## src/rtl/universal_shift_reg_if.sv

```systemverilog
// Data/control bundle for universal_shift_reg: mode/data inputs from the driver,
// register contents and serial/status outputs back from the register bank.
interface universal_shift_reg_if #(
    parameter int WIDTH = 8
);
    localparam int CNT_W = $clog2(WIDTH + 1);

    logic             en;
    logic [2:0]       mode;
    logic [WIDTH-1:0] d;
    logic             sin_l;
    logic             sin_r;
    logic [WIDTH-1:0] q;
    logic [WIDTH-1:0] q_bar;
    logic             sout_l;
    logic             sout_r;
    logic [CNT_W-1:0] shift_cnt;
    logic             drained;

    modport master (
        output en, mode, d, sin_l, sin_r,
        input  q, q_bar, sout_l, sout_r, shift_cnt, drained
    );

    modport slave (
        input  en, mode, d, sin_l, sin_r,
        output q, q_bar, sout_l, sout_r, shift_cnt, drained
    );
endinterface

```

## src/rtl/universal_shift_reg.sv

```systemverilog
// WIDTH-bit universal shift register: hold/load/shift/rotate/preset/invert per cycle,
// with a saturating count of shifts since the last load for parallel-to-serial use.
module usr_bit_cell (
    input  logic [2:0] mode,
    input  logic       cur,
    input  logic       d_bit,
    input  logic       preset_bit,
    input  logic       shl_in,
    input  logic       shr_in,
    input  logic       rol_in,
    input  logic       ror_in,
    output logic       nxt
);
    // Unknown or HOLD mode falls through to keeping the current bit.
    always_comb begin
        nxt = cur;
        case (mode)
            3'b001:  nxt = shl_in;
            3'b010:  nxt = shr_in;
            3'b011:  nxt = rol_in;
            3'b100:  nxt = ror_in;
            3'b101:  nxt = d_bit;
            3'b110:  nxt = preset_bit;
            3'b111:  nxt = ~cur;
            default: nxt = cur;
        endcase
    end
endmodule

module universal_shift_reg #(
    parameter int               WIDTH        = 8,
    parameter logic [WIDTH-1:0] PRESET_VALUE = '0
) (
    input logic                 clk,
    input logic                 reset,
    universal_shift_reg_if.slave bus
);
    localparam int CNT_W = $clog2(WIDTH + 1);

    typedef enum logic [2:0] {
        M_HOLD   = 3'b000,
        M_SHL    = 3'b001,
        M_SHR    = 3'b010,
        M_ROL    = 3'b011,
        M_ROR    = 3'b100,
        M_LOAD   = 3'b101,
        M_PRESET = 3'b110,
        M_INV    = 3'b111
    } mode_e;

    logic [WIDTH-1:0] q_r;
    logic [WIDTH-1:0] q_nxt;
    logic [CNT_W-1:0] cnt_r;
    logic [CNT_W-1:0] cnt_inc;
    logic             drained_r;

    // Each bit picks its neighbours; the end bits take the serial inputs for
    // shifts and wrap around for rotates.
    for (genvar i = 0; i < WIDTH; i++) begin : g_bit
        localparam int LO = (i == 0) ? WIDTH - 1 : i - 1;
        localparam int HI = (i == WIDTH - 1) ? 0 : i + 1;
        usr_bit_cell u_cell (
            .mode       (bus.mode),
            .cur        (q_r[i]),
            .d_bit      (bus.d[i]),
            .preset_bit (PRESET_VALUE[i]),
            .shl_in     ((i == 0) ? bus.sin_r : q_r[LO]),
            .shr_in     ((i == WIDTH - 1) ? bus.sin_l : q_r[HI]),
            .rol_in     (q_r[LO]),
            .ror_in     (q_r[HI]),
            .nxt        (q_nxt[i])
        );
    end

    assign cnt_inc = (cnt_r == CNT_W'(WIDTH)) ? cnt_r : cnt_r + CNT_W'(1);

    always_ff @(posedge clk or negedge reset) begin
        if (!reset) begin
            q_r       <= '0;
            cnt_r     <= '0;
            drained_r <= 1'b0;
        end else if (bus.en) begin
            q_r <= q_nxt;
            case (bus.mode)
                M_LOAD, M_PRESET: begin
                    cnt_r     <= '0;
                    drained_r <= 1'b0;
                end
                M_SHL, M_SHR, M_ROL, M_ROR: begin
                    cnt_r     <= cnt_inc;
                    drained_r <= (cnt_inc == CNT_W'(WIDTH));
                end
                default: ;
            endcase
        end
    end

    assign bus.q         = q_r;
    assign bus.q_bar     = ~q_r;
    assign bus.sout_l    = q_r[WIDTH-1];
    assign bus.sout_r    = q_r[0];
    assign bus.shift_cnt = cnt_r;
    assign bus.drained   = drained_r;
endmodule
```

## src/flat_wrapper.sv

```systemverilog
// flat-port wrapper written by rule: the top's interface ports become plain ports
module universal_shift_reg_flat 
#(
    parameter int               WIDTH        = 8,
    parameter logic [WIDTH-1:0] PRESET_VALUE = '0
)
  (clk, reset, bus_en, bus_mode, bus_d, bus_sin_l, bus_sin_r, bus_q, bus_q_bar, bus_sout_l, bus_sout_r, bus_shift_cnt, bus_drained);
  universal_shift_reg_if #(.WIDTH(WIDTH)) bus_i ();
  input logic clk;
  input logic reset;
  input wire logic [$bits(bus_i.en)-1:0] bus_en;
  input wire logic [$bits(bus_i.mode)-1:0] bus_mode;
  input wire logic [$bits(bus_i.d)-1:0] bus_d;
  input wire logic [$bits(bus_i.sin_l)-1:0] bus_sin_l;
  input wire logic [$bits(bus_i.sin_r)-1:0] bus_sin_r;
  output wire logic [$bits(bus_i.q)-1:0] bus_q;
  output wire logic [$bits(bus_i.q_bar)-1:0] bus_q_bar;
  output wire logic [$bits(bus_i.sout_l)-1:0] bus_sout_l;
  output wire logic [$bits(bus_i.sout_r)-1:0] bus_sout_r;
  output wire logic [$bits(bus_i.shift_cnt)-1:0] bus_shift_cnt;
  output wire logic [$bits(bus_i.drained)-1:0] bus_drained;
  assign bus_i.en = bus_en;
  assign bus_i.mode = bus_mode;
  assign bus_i.d = bus_d;
  assign bus_i.sin_l = bus_sin_l;
  assign bus_i.sin_r = bus_sin_r;
  assign bus_q = bus_i.q;
  assign bus_q_bar = bus_i.q_bar;
  assign bus_sout_l = bus_i.sout_l;
  assign bus_sout_r = bus_i.sout_r;
  assign bus_shift_cnt = bus_i.shift_cnt;
  assign bus_drained = bus_i.drained;
  universal_shift_reg #(.WIDTH(WIDTH), .PRESET_VALUE(PRESET_VALUE)) u_core (.clk(clk), .reset(reset), .bus(bus_i));
endmodule
```

## config.mk

```make
export PLATFORM = ihp-sg13g2
export DESIGN_NAME = universal_shift_reg_flat
export DESIGN_NICKNAME = d
export VERILOG_FILES = /design/src/rtl/universal_shift_reg_if.sv /design/src/rtl/universal_shift_reg.sv /design/src/flat_wrapper.sv
export SDC_FILE = /design/constraint.sdc
export NUM_CORES = 1
export LEC_CHECK = 0
export ABC_AREA = 0
export BUFFER_PORTS_ARGS = -buffer_cell sg13g2_buf_4
export CORE_AREA = 18 18 81 84
export CTS_BUF_LIST = sg13g2_buf_8
export CTS_CLUSTER_DIAMETER = 120
export DETAILED_ROUTE_END_ITERATION = 10
export DIE_AREA = 0 0 99 102
export GPL_TIMING_DRIVEN = 0
export PLACE_DENSITY_LB_ADDON = 0.05
export SYNTH_ARGS = -nofsm -noshare
export SYNTH_HDL_FRONTEND = slang
export SYNTH_SLANG_ARGS = --single-unit
```

## constraint.sdc

```tcl
create_clock -name clk -period 1.7 [get_ports clk]
set_input_delay 0.17 -clock clk [delete_from_list [all_inputs] [get_ports clk]]
set_output_delay 0.17 -clock clk [all_outputs]
set_load 0.02 [all_outputs]
```

# --- Yosys cells after proc, flatten, opt, wreduce, memory -nomap -nowiden ---
# Index checks and enable logic that the tools add are counted.
totals:
  input_bits: 16
  elab_cells: 47
  register_bits: 13
  output_inout_bits: 23
op_classes:
  reduce_logical: 12
  n_bitwise: 9
  muxes: 11
  add_sub_neg: 1
  eq_ne: 9
ops:
  columns: ["operator", "n"]
  rows:
  - ["1-bit one-hot mux with 5 select lines", 6]
  - ["3-bit == test, second input constant", 4]
  - ["1-bit one-hot mux with 6 select lines", 2]
  - ["6-bit nonzero test", 2]
  - ["4-bit == test, second input constant", 2]
  - ["1-bit NOT", 8]
  - ["8-bit NOT", 1]
  - ["4-bit one-hot mux with 2 select lines", 1]
  - ["2-bit AND reduction", 4]
  - ["3-bit by 2-bit == test with 1-bit output, second input constant", 2]
  - ["2-bit OR reduction", 3]
  - ["5-bit nonzero test", 1]
  - ["4-bit by 1-bit adder with 4-bit output, second input constant", 1]
  - ["4-bit 2-to-1 mux", 1]
  - ["4-bit OR reduction", 1]
  - ["3-bit by 1-bit == test with 1-bit output, second input constant", 1]
  - ["1-bit one-hot mux with 2 select lines", 1]
  - ["2-bit nonzero test", 1]

# --- Depth between registers and ports, before layout ---
# Gate-level depths: netlist (run 1).
depth:
  word_depth: 4
  ltp_mapped: 6
  depth_no_buf: 4

# --- Cells and area by module ---
# A second synthesis (run 1) with hierarchy kept.
unflattened:
  cells_unflattened: 101
  hier_area_um2: 1912.3
modules_own_cells:
  columns: ["module", "cells_per_inst", "n_inst", "seq_area_each_um2", "area_each_um2"]
  rows:
  - ["universal_shift_reg", 69, 1, 636.9, 1114.0]
  - ["usr_bit_cell", 4, 8, 0.0, 99.8]

# --- Worst setup path after synthesis (run 1) ---
# OpenSTA, ideal clock, no wires.
synth_timing:
  path_kind: "reg2reg"
  start: "reg u_core.q_r[0], in the netlist u_core.bus.q[0]"
  end: "reg u_core.q_r[0], in the netlist u_core.bus.q[0]"
  path_buffers: 0
  setup_time_ps: 127
  t_arrival_ps: 745
  setup_slack_ps: 828
  synth_period_minus_slack_ps: 872
  stages_incl_launch_ff: 5
  t_required_ps: 1573
  cell_sequence: "dfrbpq_1 > inv_1 > mux2_1 > a221oi_1 > a21oi_1"
synth_between:
  elab_chain_len: 2
synth_rtl:
  columns: ["element", "line", "rtl"]
  rows:
  - ["from (decl)", "universal_shift_reg.sv:51", "logic [WIDTH-1:0] q_r;"]
  - ["from (signal assigned)", "universal_shift_reg.sv:83", "q_r <= q_nxt;"]
  - ["1-bit NOT", "universal_shift_reg.sv:24", "3'b111: nxt = ~cur;"]
  - ["1-bit one-hot mux with 6 select lines", "universal_shift_reg.sv:17", "case (mode)"]
# No other way between the ends.
# A chain may end at the register's enable or synchronous reset.

# --- Worst setup path in the final report (run 1) ---
layout_timing:
  start: "in bus_mode[0]"
  end: "reg u_core.q_r[1], in the netlist u_core.bus.q[1]"
layout_between:
  elab_chain_len: 4
  word_cells_on_any_way: 12
  cone_classes: "eq/ne (7); mux (1); reduce/logical (4)"
layout_rtl:
  columns: ["element", "line", "rtl"]
  rows:
  - ["from (decl)", "flat_wrapper.sv:12", "input wire logic [$bits(bus_i.mode)-1:0] bus_mode;"]
  - ["3-bit by 2-bit == test with 1-bit output (tied with other cells)", "universal_shift_reg.sv:17", null]
  - ["2-bit OR reduction (no source line)", null, null]
  - ["5-bit nonzero test (no source line)", null, null]
  - ["2-bit AND reduction (no source line)", null, null]
# Several ways; a longest one is shown, not always the timed one.

==> key figures, run 1 <==
Clock network
  • Cts repair resizes: 0
  • Cts bufs inserted: 3
  • Clock Pin Slew Worst Setup and Hold Paths: 30 ps
  • Hold-fix buffers, CTS: 0
  • Clk buf depth: 2
  • Post-CTS Setup Bufs: 0
  • Number of H-tree levels: 1
  • Clock latency on the worst-skew pair: 130 ps
  • Clock sinks: 13
  • CTS tree: done
  • Root Buffer: buf_8

Timing
  • Slew Viols, Final: 0
  • Final setup vio count: 0
  • Crit path time final: 1049 ps
  • Final hold slack: 286.9 ps
  • RSZ-0062 raised after global routing: false
  • Fin. Hold Viols: 0
  • Period utilization: 61.69%
  • Final setup margin: 651.2 ps
  • Max-fanout violation count: 0
  • Max Freq: 0.9535 GHz
  • Normalized max-slew margin: 89.16%
  • Sum Neg Setup Slack: 0 ps
  • Clock Skew: 3.796 ps
  • Worst Tran Pin Value: between 200 and 300 ps

Setup path
  • Endpoint class of the critical path: flip-flop
  • Worst r2r src: u_core.bus.q[0]
  • Register-to-register setup slack: about 880 ps
  • Kind of critical path: input port to flip-flop
  • CP top delay family: buffers and inverters
  • Crit path max-delay cell type: a221oi_1
  • Cell Chain, Critical Path: buf_8 > buf_4 > buf_1 > buf_4 > buf_1 > a22oi_1 > a221oi_1
  • CP Launch Type: input port
  • Register-to-Register Path Depth: 4
  • Worst Path Required: 1690 ps
  • CP Max Fanout: 8
  • Reg2reg end: u_core.bus.q[0]
  • WP data arrival: 1040 ps
  • WP buf/inv: 5
  • Slowest stage delay, CP: 170 ps

Power
  • Sw power: 306.1 uW
  • Comb pwr share: 32.8%
  • Max VDD drop: 3.077 mV
  • Sw Share: 27.65%
  • Leak: 0.1102 uW
  • Internal Dissipation: between 800 and 900 uW
  • P per Cell Area: 444.7 nW/um^2
  • Sequential group share of total power: 48.2%
  • Clk pwr share: a little under a fifth

Layout
  • ANT cells: 0
  • Area grow syn2layout: 35.31%
  • Proportion of layout cells with a drive suffix above 1: 25.53%
  • Final #Nets: 205

Logic synthesis
  • Synthesis Warnings: 1
  • Synth Area per Inst: 13.05 um^2
  • Sequential area share after synthesis: about 35%
  • Synthesized flop and latch total: 13
  • Synth Net Count: between 150 and 200
  • Cell count after synthesis: between 100 and 150
  • Netlist Area Pre-Place: 1840 um^2
  • Netlist cell types: 26

Status
  • Status: complete, no violations

Job
  • Max cap viols: 0

Floorplan
  • Full die area: 10,100 um^2
  • I/O pin cnt: 39
  • Cell Rows: 17
  • Die height: 102 um
  • Core Area: roughly 4000 um^2
  • Well Taps: 0
  • Die X: ~99 um
  • Starting density of the core: between 40% and 50%

Routing
  • DRT iter0 DRCs: 75
  • # DRC: 0
  • DR vias: ~1,100
  • WL/cell: between 20 and 25 um
  • Post-route ant nets: 0
  • Final wirelength: 4374 um
  • Drt pass-1 iters: 4
  • Vias/cell: 6.053

Global route
  • Largest net degree at the start of global routing: 9
  • Vias in the first global route: 1,080
  • First-pass GRT wire length: 7034 um
  • GRT Total Usage: 6.373%
  • Overflow left after global routing: 0
  • Initial antenna violation count: 0

Placement
  • Buffers on Ports: 36
  • Place WS: between 500 and 600 ps
  • GPL Wtd Cong: between 0.4 and 0.5
  • HPWL after DPL: 3537 um

Hold path
  • Hold Startpoint: bus_mode[0]
  • Hold Path Sink: u_core.bus.q[0]
  • Hold Path Depth: 4
  • Min-Delay Path Class: input port to flip-flop
[area by class of cell]
type | count | area, um^2
plain buffers | 15 | 181.4
clock buffers | 3 | 70.76
clock inverters | 1 | 5.443
fillers | 235 | 1520
inverters | 20 | 108.9
multi-input cells | 93 | 912.6
flip-flops and latches | 13 | 636.9
repair buffers | 43 | 573.4
[power by group through the flow]
stage	Combinational [uW]	Sequential, uW	Clock, uW
2_1_floorplan	182	541	0
3_3_place_gp	357	534	0
3_5_place_dp	366	536	0
4_1_cts	368	533	216
5_1_grt	397	542	229
6_report	363	534	210
[kinds of logic after synthesis]
| group | count (synthesis) | synth area share [%] |
|---|---|---|
| xor+xnor | 1 | 0.7891 |
| simple gates | 47 | 22.09 |
| mux | 2 | 1.973 |
| flops | 13 | 34.62 |
| buf+inv | 35 | 15.78 |
| compound gates | 43 | 24.74 |
[cells in the final DEF (no fill, tap or decap), types with 2 or more instances in the layout]
cell	instances
buf_8	6
nor3_1	2
buf_1	15
dfrbpq_1	13
a21oi_1	6
a221oi_1	8
nand2_1	11
nor2b_1	2
nor2_1	11
buf_4	39
inv_1	21
o21ai_1	20
nand3_1	5
mux2_1	2
a22oi_1	6
nand2b_1	9
a21o_1	3
[metal layers]
layer   track usage, %  wire length, um  up-vias
Metal5               0                0        -
Metal2           16.78             2233      511
Metal4               0              233        0
Metal3           9.439             1907       42
Metal1               -                -      585
[flip-flops by register name (all words and copies together), names as in the netlist]
signal	flops
u_core.bus.q	8
u_core.bus.shift_cnt	4
u_core.bus.drained	1
[how the worst max path moves through the flow]
stage | start | end | cells after the start
2_1_floorplan | u_core.bus.q[0] | u_core.bus.q[0] | 4
5_1_grt | bus_mode[0] | u_core.bus.q[1] | 7
3_3_place_gp | bus_mode[2] | u_core.bus.shift_cnt[0] | 5
3_5_place_dp | bus_mode[0] | u_core.bus.q[1] | 7
6_report | bus_mode[0] | u_core.bus.q[1] | 7
4_1_cts | bus_mode[0] | u_core.bus.q[1] | 7
[synth_stat cells (all sizes together)]
| library cell | count | area, um^2 |
|---|---|---|
| a21o | 3 | 38.10 |
| a21oi | 6 | 54.43 |
| a221oi | 8 | 116.1 |
| a22oi | 6 | 65.09 |
| and2 | 1 | 9.072 |
| and3 | 1 | 12.70 |
| buf | 15 | 181.4 |
| dfrbpq | 13 | 636.9 |
| inv | 20 | 108.9 |
| mux2 | 2 | 36.29 |
| nand2 | 11 | 79.83 |
| nand2b | 9 | 81.65 |
| nand3 | 5 | 45.36 |
| nand3b | 1 | 12.70 |
| nor2 | 12 | 90.72 |
| nor2b | 2 | 18.14 |
| nor3 | 3 | 34.47 |
| o21ai | 20 | 181.4 |
| or2 | 1 | 9.072 |
| or3 | 1 | 12.70 |
| xnor2 | 1 | 14.52 |
[stage by stage]
| stage | instances | instance area (um^2) | utilization [%] | total power [uW] |
|---|---|---|---|---|
| after global routing | 188 | 2489 | 62.08 | 1168 |
| after global placement | 177 | 2362 | 58.91 | 891.5 |
| after floorplan | 141 | 1840 | - | 722.1 |
| final | 188 | 2489 | 62.08 | 1107 |
| after detailed placement | 184 | 2413 | 60.18 | 902.4 |
| after CTS | 188 | 2489 | 62.08 | 1117 |
[worst register-to-register path, stage delays in order, from the launching register on]
cell	delay [ps]
dfrbpq_1	240
inv_1	100
mux2_1	130
a221oi_1	150
a21oi_1	80
Note: power is estimated with default switching activity, not from simulation.
==> inputs of run 2 (changes only) <==
Clock period 1.7 ns to 0.8 ns, I/O delays scaled along.
==> key figures, run 2 (same netlist as run 1, synthesis figures left out) <==
Status
  • Status: complete, no violations

Routing
  • Routed Metal2 length: 2478 um
  • WL Metal3: 1735 um
  • DR vias: about 1,100
  • DRT iter0 DRCs: 92
  • WL/cell: approximately 23 um
  • Vias/cell: 5.763
  • Final wirelength: around 4500 um
  • Drt pass-1 iters: 5
  • Metal4 wire len: about 270 um
  • Post-route ant nets: 0
  • # DRC: 0

Layout
  • Final core utilization: around two thirds
  • Proportion of layout cells with a drive suffix above 1: 32.99%
  • Largest register FFs: 8
  • Fillcell total: 220
  • Final #Nets: approximately 210
  • Most common cell after layout, fill and taps aside: buf_4
  • Most frequent cells in the layout: buf_4 (41), o21ai_1 (20), inv_1 (19)
  • Area grow syn2layout: 41.72%
  • ANT cells: 0
  • Count of non-filler cells in the finished layout: 194

Setup path
  • Endpoint class of the critical path: flip-flop
  • Worst Path Required: 780 ps
  • CP Max Fanout: 6
  • Kind of critical path: flip-flop to flip-flop
  • Register-to-register setup slack: approximately 29 ps
  • CP Launch Type: flip-flop
  • WP data arrival: 750 ps

Floorplan
  • Full die area: slightly above 10,000 um^2
  • I/O pin cnt: 39
  • Starting density of the core: 45.88%
  • Die X: between 90 and 100 um
  • Cell Rows: 17
  • Well Taps: 0
  • Die height: 102 um
  • Core Area: 4010 um^2

Clock network
  • Clock sinks: 13
  • Number of H-tree levels: 1
  • Clock latency on the worst-skew pair: 130 ps
  • Clock Pin Slew Worst Setup and Hold Paths: ~30 ps
  • Cts bufs inserted: 3
  • Root Buffer: buf_8
  • CTS tree: done
  • Clk buf depth: 2

Global route
  • First-pass GRT wire length: between 7000 and 8000 um
  • GRT Total Usage: 6.612%
  • Vias in the first global route: 1,087
  • Initial antenna violation count: 0
  • Largest net degree at the start of global routing: 9
  • Overflow left after global routing: 0

Placement
  • HPWL after DPL: 3627 um
  • Dpl cells: 184
  • Buffers on Ports: 36
  • GPL Wtd Cong: 0.4903

Job
  • Max cap viols: 0

Timing
  • Slew Viols, Final: 0
  • Sum Neg Setup Slack: 0 ps
  • RSZ-0062 raised after global routing: true
  • Fin. Hold Viols: 0
  • Worst Tran Pin Value: 247.6 ps
  • Max Freq: approximately 1.3 GHz
  • Final setup vio count: 0
  • Max-fanout violation count: 0
  • Crit path time final: 770.8 ps
  • Clock Skew: roughly 1.8 ps
  • Normalized max-slew margin: between 90% and 100%
  • Period utilization: 96.35%

Power
  • P per Cell Area: 931.3 nW/um^2
  • Max VDD drop: 4.121 mV
  • Leak: around 0.11 uW

Hold path
  • Min-Delay Path Class: input port to flip-flop
-- run 2: cell types whose count changed in the layout (fill, tap and decap cells not counted) --
cell / before / now
buf_1: 15 / 16
buf_2: 1 / 2
buf_4: 39 / 41
buf_8: 6 / 8
dfrbpq_1: 13 / 5
dfrbpq_2: 0 / 8
inv_1: 21 / 19
inv_2: 0 / 2
nor3_1: 2 / 1
nor3_2: 1 / 2
-- run 2: through the flow --
step           instance area, um^2  setup WS [ps]  hold slack (ps)  power, uW
4_1_cts                       2513          4.014            198.0       2386
3_5_place_dp                  2417         -306.4            284.6       1924
5_1_grt                       2607         -37.64            235.3       2564
3_3_place_gp                  2366         -3.532            280.6       1899
2_1_floorplan                 1843          47.68            177.0       1538
6_report                      2607          29.17            205.1       2428
-- run 2: final timing paths --
kind	cells past startpoint	from	end
worst max-delay path	4	u_core.bus.q[3]	u_core.bus.q[3]
worst min-delay path	3	bus_mode[2]	u_core.bus.q[4]
worst max register to register	4	u_core.bus.q[3]	u_core.bus.q[3]
worst min register to register	2	u_core.bus.drained	u_core.bus.drained
max in group asynchronous	2	reset	u_core.bus.q[2]
min in group asynchronous	2	reset	u_core.bus.q[6]
-- run 2: where the power goes --
| part | switching [uW] | internal [uW] |
|---|---|---|
| registers | 102 | 1050 |
| logic | 402 | 431 |
| clock network | 167 | 281 |
| total | 671 | 1760 |
-- run 2: cell type report --
class	count	area [um^2]	share of cell area [%]
buffer	15	181.4	6.959
clock buffer	3	70.76	2.714
multi-input combinational	93	919.9	35.28
inverter	20	112.5	4.315
clock inverter	1	5.443	0.2088
timing repair buffer	49	665.9	25.54
sequential	13	651.4	24.98
-- run 2: critical path, cell delays in order (launching register included) --
cell and delay [ps]:
dfrbpq_1 220, nand2b_1 120, o21ai_1 60, a22oi_1 80
a221oi_1 150
-- run 2: metal layers --
metal	vias to the layer above	share of wire, %	GRT usage (%)
Metal2	480	55	18.48
Metal5	-	0	0
Metal4	0	6.1	0
Metal1	588	-	-
Metal3	50	39	8.956
-- run 2: timing repair --
item | CTS | global route
setup buffers | 0 | 6
resized for setup | 7 | 13
pin swaps | 1 | 10
setup endpoints to repair | 6 | 13
hold buffers | 0 | 0
==> inputs of run 3 (changes only) <==
Settings changed: CELL_PAD_IN_SITES_DETAIL_PLACEMENT from default to 0, CELL_PAD_IN_SITES_GLOBAL_PLACEMENT from default to 1, CORE_AREA 18 18 81 84 to default, CORE_UTILIZATION from default to 35, DIE_AREA 0 0 99 102 to default, SETUP_SLACK_MARGIN from default to 0.5, SKIP_CTS_REPAIR_TIMING from default to 1.
==> key figures, run 3 (same netlist as run 1, synthesis figures left out) <==
Global route
  • First-pass GRT wire length: 7502 um
  • Vias in the first global route: 1,138
  • Overflow left after global routing: 0
  • Largest net degree at the start of global routing: 9
  • Initial antenna violation count: 0
  • GRT Total Usage: under 10%

Layout
  • Fillcell total: 208
  • Proportion of layout cells with a drive suffix above 1: 49.32%
  • ANT cells: 0
  • Largest register FFs: 8
  • Area grow syn2layout: 98.82%
  • Most common cell after layout, fill and taps aside: buf_8
  • Final #Nets: ~240
  • Final core utilization: roughly three quarters
  • Most frequent cells in the layout: buf_8 (36), o21ai_1 (20), buf_1 (19)

Timing
  • Clock Skew: 3.354 ps
  • Worst Tran Pin Value: about 290 ps
  • Max Freq: 1.260 GHz
  • Final setup vio count: 0
  • Max-fanout violation count: 0
  • Period utilization: 99.17%
  • Slew Viols, Final: 0
  • Normalized max-slew margin: 88.60%
  • Final setup margin: 6.633 ps
  • Fin. Hold Viols: 0
  • RSZ-0062 raised after global routing: true
  • Crit path time final: 793.4 ps

Routing
  • Drt pass-1 iters: 4
  • Metal4 wire len: 287 um
  • Vias/cell: 5.760
  • Final wirelength: 5608 um
  • DR vias: 1,273
  • WL Metal3: 2487 um
  • Post-route ant nets: 0
  • WL/cell: 25.38 um
  • DRT iter0 DRCs: 70
  • Routed Metal2 length: 2833 um
  • # DRC: 0

Power
  • P per Cell Area: 885.9 nW/um^2
  • Max VDD drop: 7.299 mV
  • Pwr Total: about 3200 uW
  • Leak: 0.1295 uW

Placement
  • Place WS: -295.2 ps
  • Buffers on Ports: 36
  • GPL Wtd Cong: 0.5127
  • HPWL after DPL: slightly below 4000 um

Setup path
  • CP Launch Type: flip-flop
  • Cell Chain, Critical Path: nand2b_1 > o21ai_1 > a22oi_1 > a221oi_1
  • CP Max Fanout: 5
  • Kind of critical path: flip-flop to flip-flop
  • Slowest stage delay, CP: 220 ps
  • Register-to-Register Path Depth: 4
  • Crit path max-delay cell type: dfrbpq_2
  • Worst Path Required: 780 ps
  • Endpoint class of the critical path: flip-flop
  • WP data arrival: 780 ps

Floorplan
  • Starting density of the core: 37.56%
  • Die height: 107.5 um
  • I/O pin cnt: 39
  • Full die area: 11,560 um^2
  • Cell Rows: 18
  • Die X: 107.5 um
  • Well Taps: 0
  • Core Area: 4899 um^2

Clock network
  • Clk buf depth: 2
  • CTS tree: done
  • Clock sinks: 13
  • Number of H-tree levels: 1
  • Clock Pin Slew Worst Setup and Hold Paths: roughly 30 ps
  • Root Buffer: buf_8
  • Clock latency on the worst-skew pair: 130 ps
  • Cts bufs inserted: 3

Status
  • Status: complete, no violations

Job
  • Max cap viols: 0

Hold path
  • Min-Delay Path Class: input port to flip-flop
  • Hold Path Depth: 3
## run 3: changes by cell type in the layout (fill, tap and decap cells not counted), sizes merged
cell  before  now
buf       67   94
## run 3: path summary, 6_finish.rpt
| kind | startpoint | to | slack, ps |
|---|---|---|---|
| min reg2reg | u_core.bus.drained | u_core.bus.drained | 300 |
| max | u_core.bus.q[6] | u_core.bus.q[6] | 7 |
| max in group asynchronous | reset | u_core.bus.drained | 510 |
| min in group asynchronous | reset | u_core.bus.q[7] | 260 |
| min | bus_mode[2] | u_core.bus.q[4] | 170 |
| max reg2reg | u_core.bus.q[6] | u_core.bus.q[6] | 7 |
## run 3: cell type report
cell class,count,area (um^2),share of cell area [%]
multi-input combinational,93,950.7,25.99
timing repair buffer,76,1439,39.34
clock inverter,1,5.443,0.1488
clock buffer,3,70.76,1.935
sequential,13,660.4,18.06
inverter,20,166.9,4.563
buffer,15,364.7,9.970
## run 3: critical path: cells and delay by family, from the launching register on
kind / cells / cell delay, ps
flip-flops: 1 / 220
AO/OA/AOI/OAI: 3 / 310
AND/OR/NAND/NOR: 1 / 120
## run 3: where the power goes
part           internal, uW  switching [uW]
sequential             1060             131
combinational          1050             550
clock                   281             170
total                  2390             851
## run 3: stage by stage
step	std cells	cell area (um^2)	TNS, ps	hold slack, ps
6_report	221	3658	0	168.4
4_1_cts	188	2756	-708.3	175.2
5_1_grt	221	3658	-84.75	183.6
3_5_place_dp	184	2680	-2454	287.3
2_1_floorplan	141	2107	0	177.0
3_3_place_gp	177	2629	-9.304	280.0
## run 3: metal layers
metal / global-route usage, % / up-vias / part of all wire, %
Metal1: - / 646 / -
Metal2: 14.74 / 580 / 51
Metal3: 9.701 / 47 / 44
Metal4: 0.2555 / 0 / 5.1
Metal5: 0 / - / 0
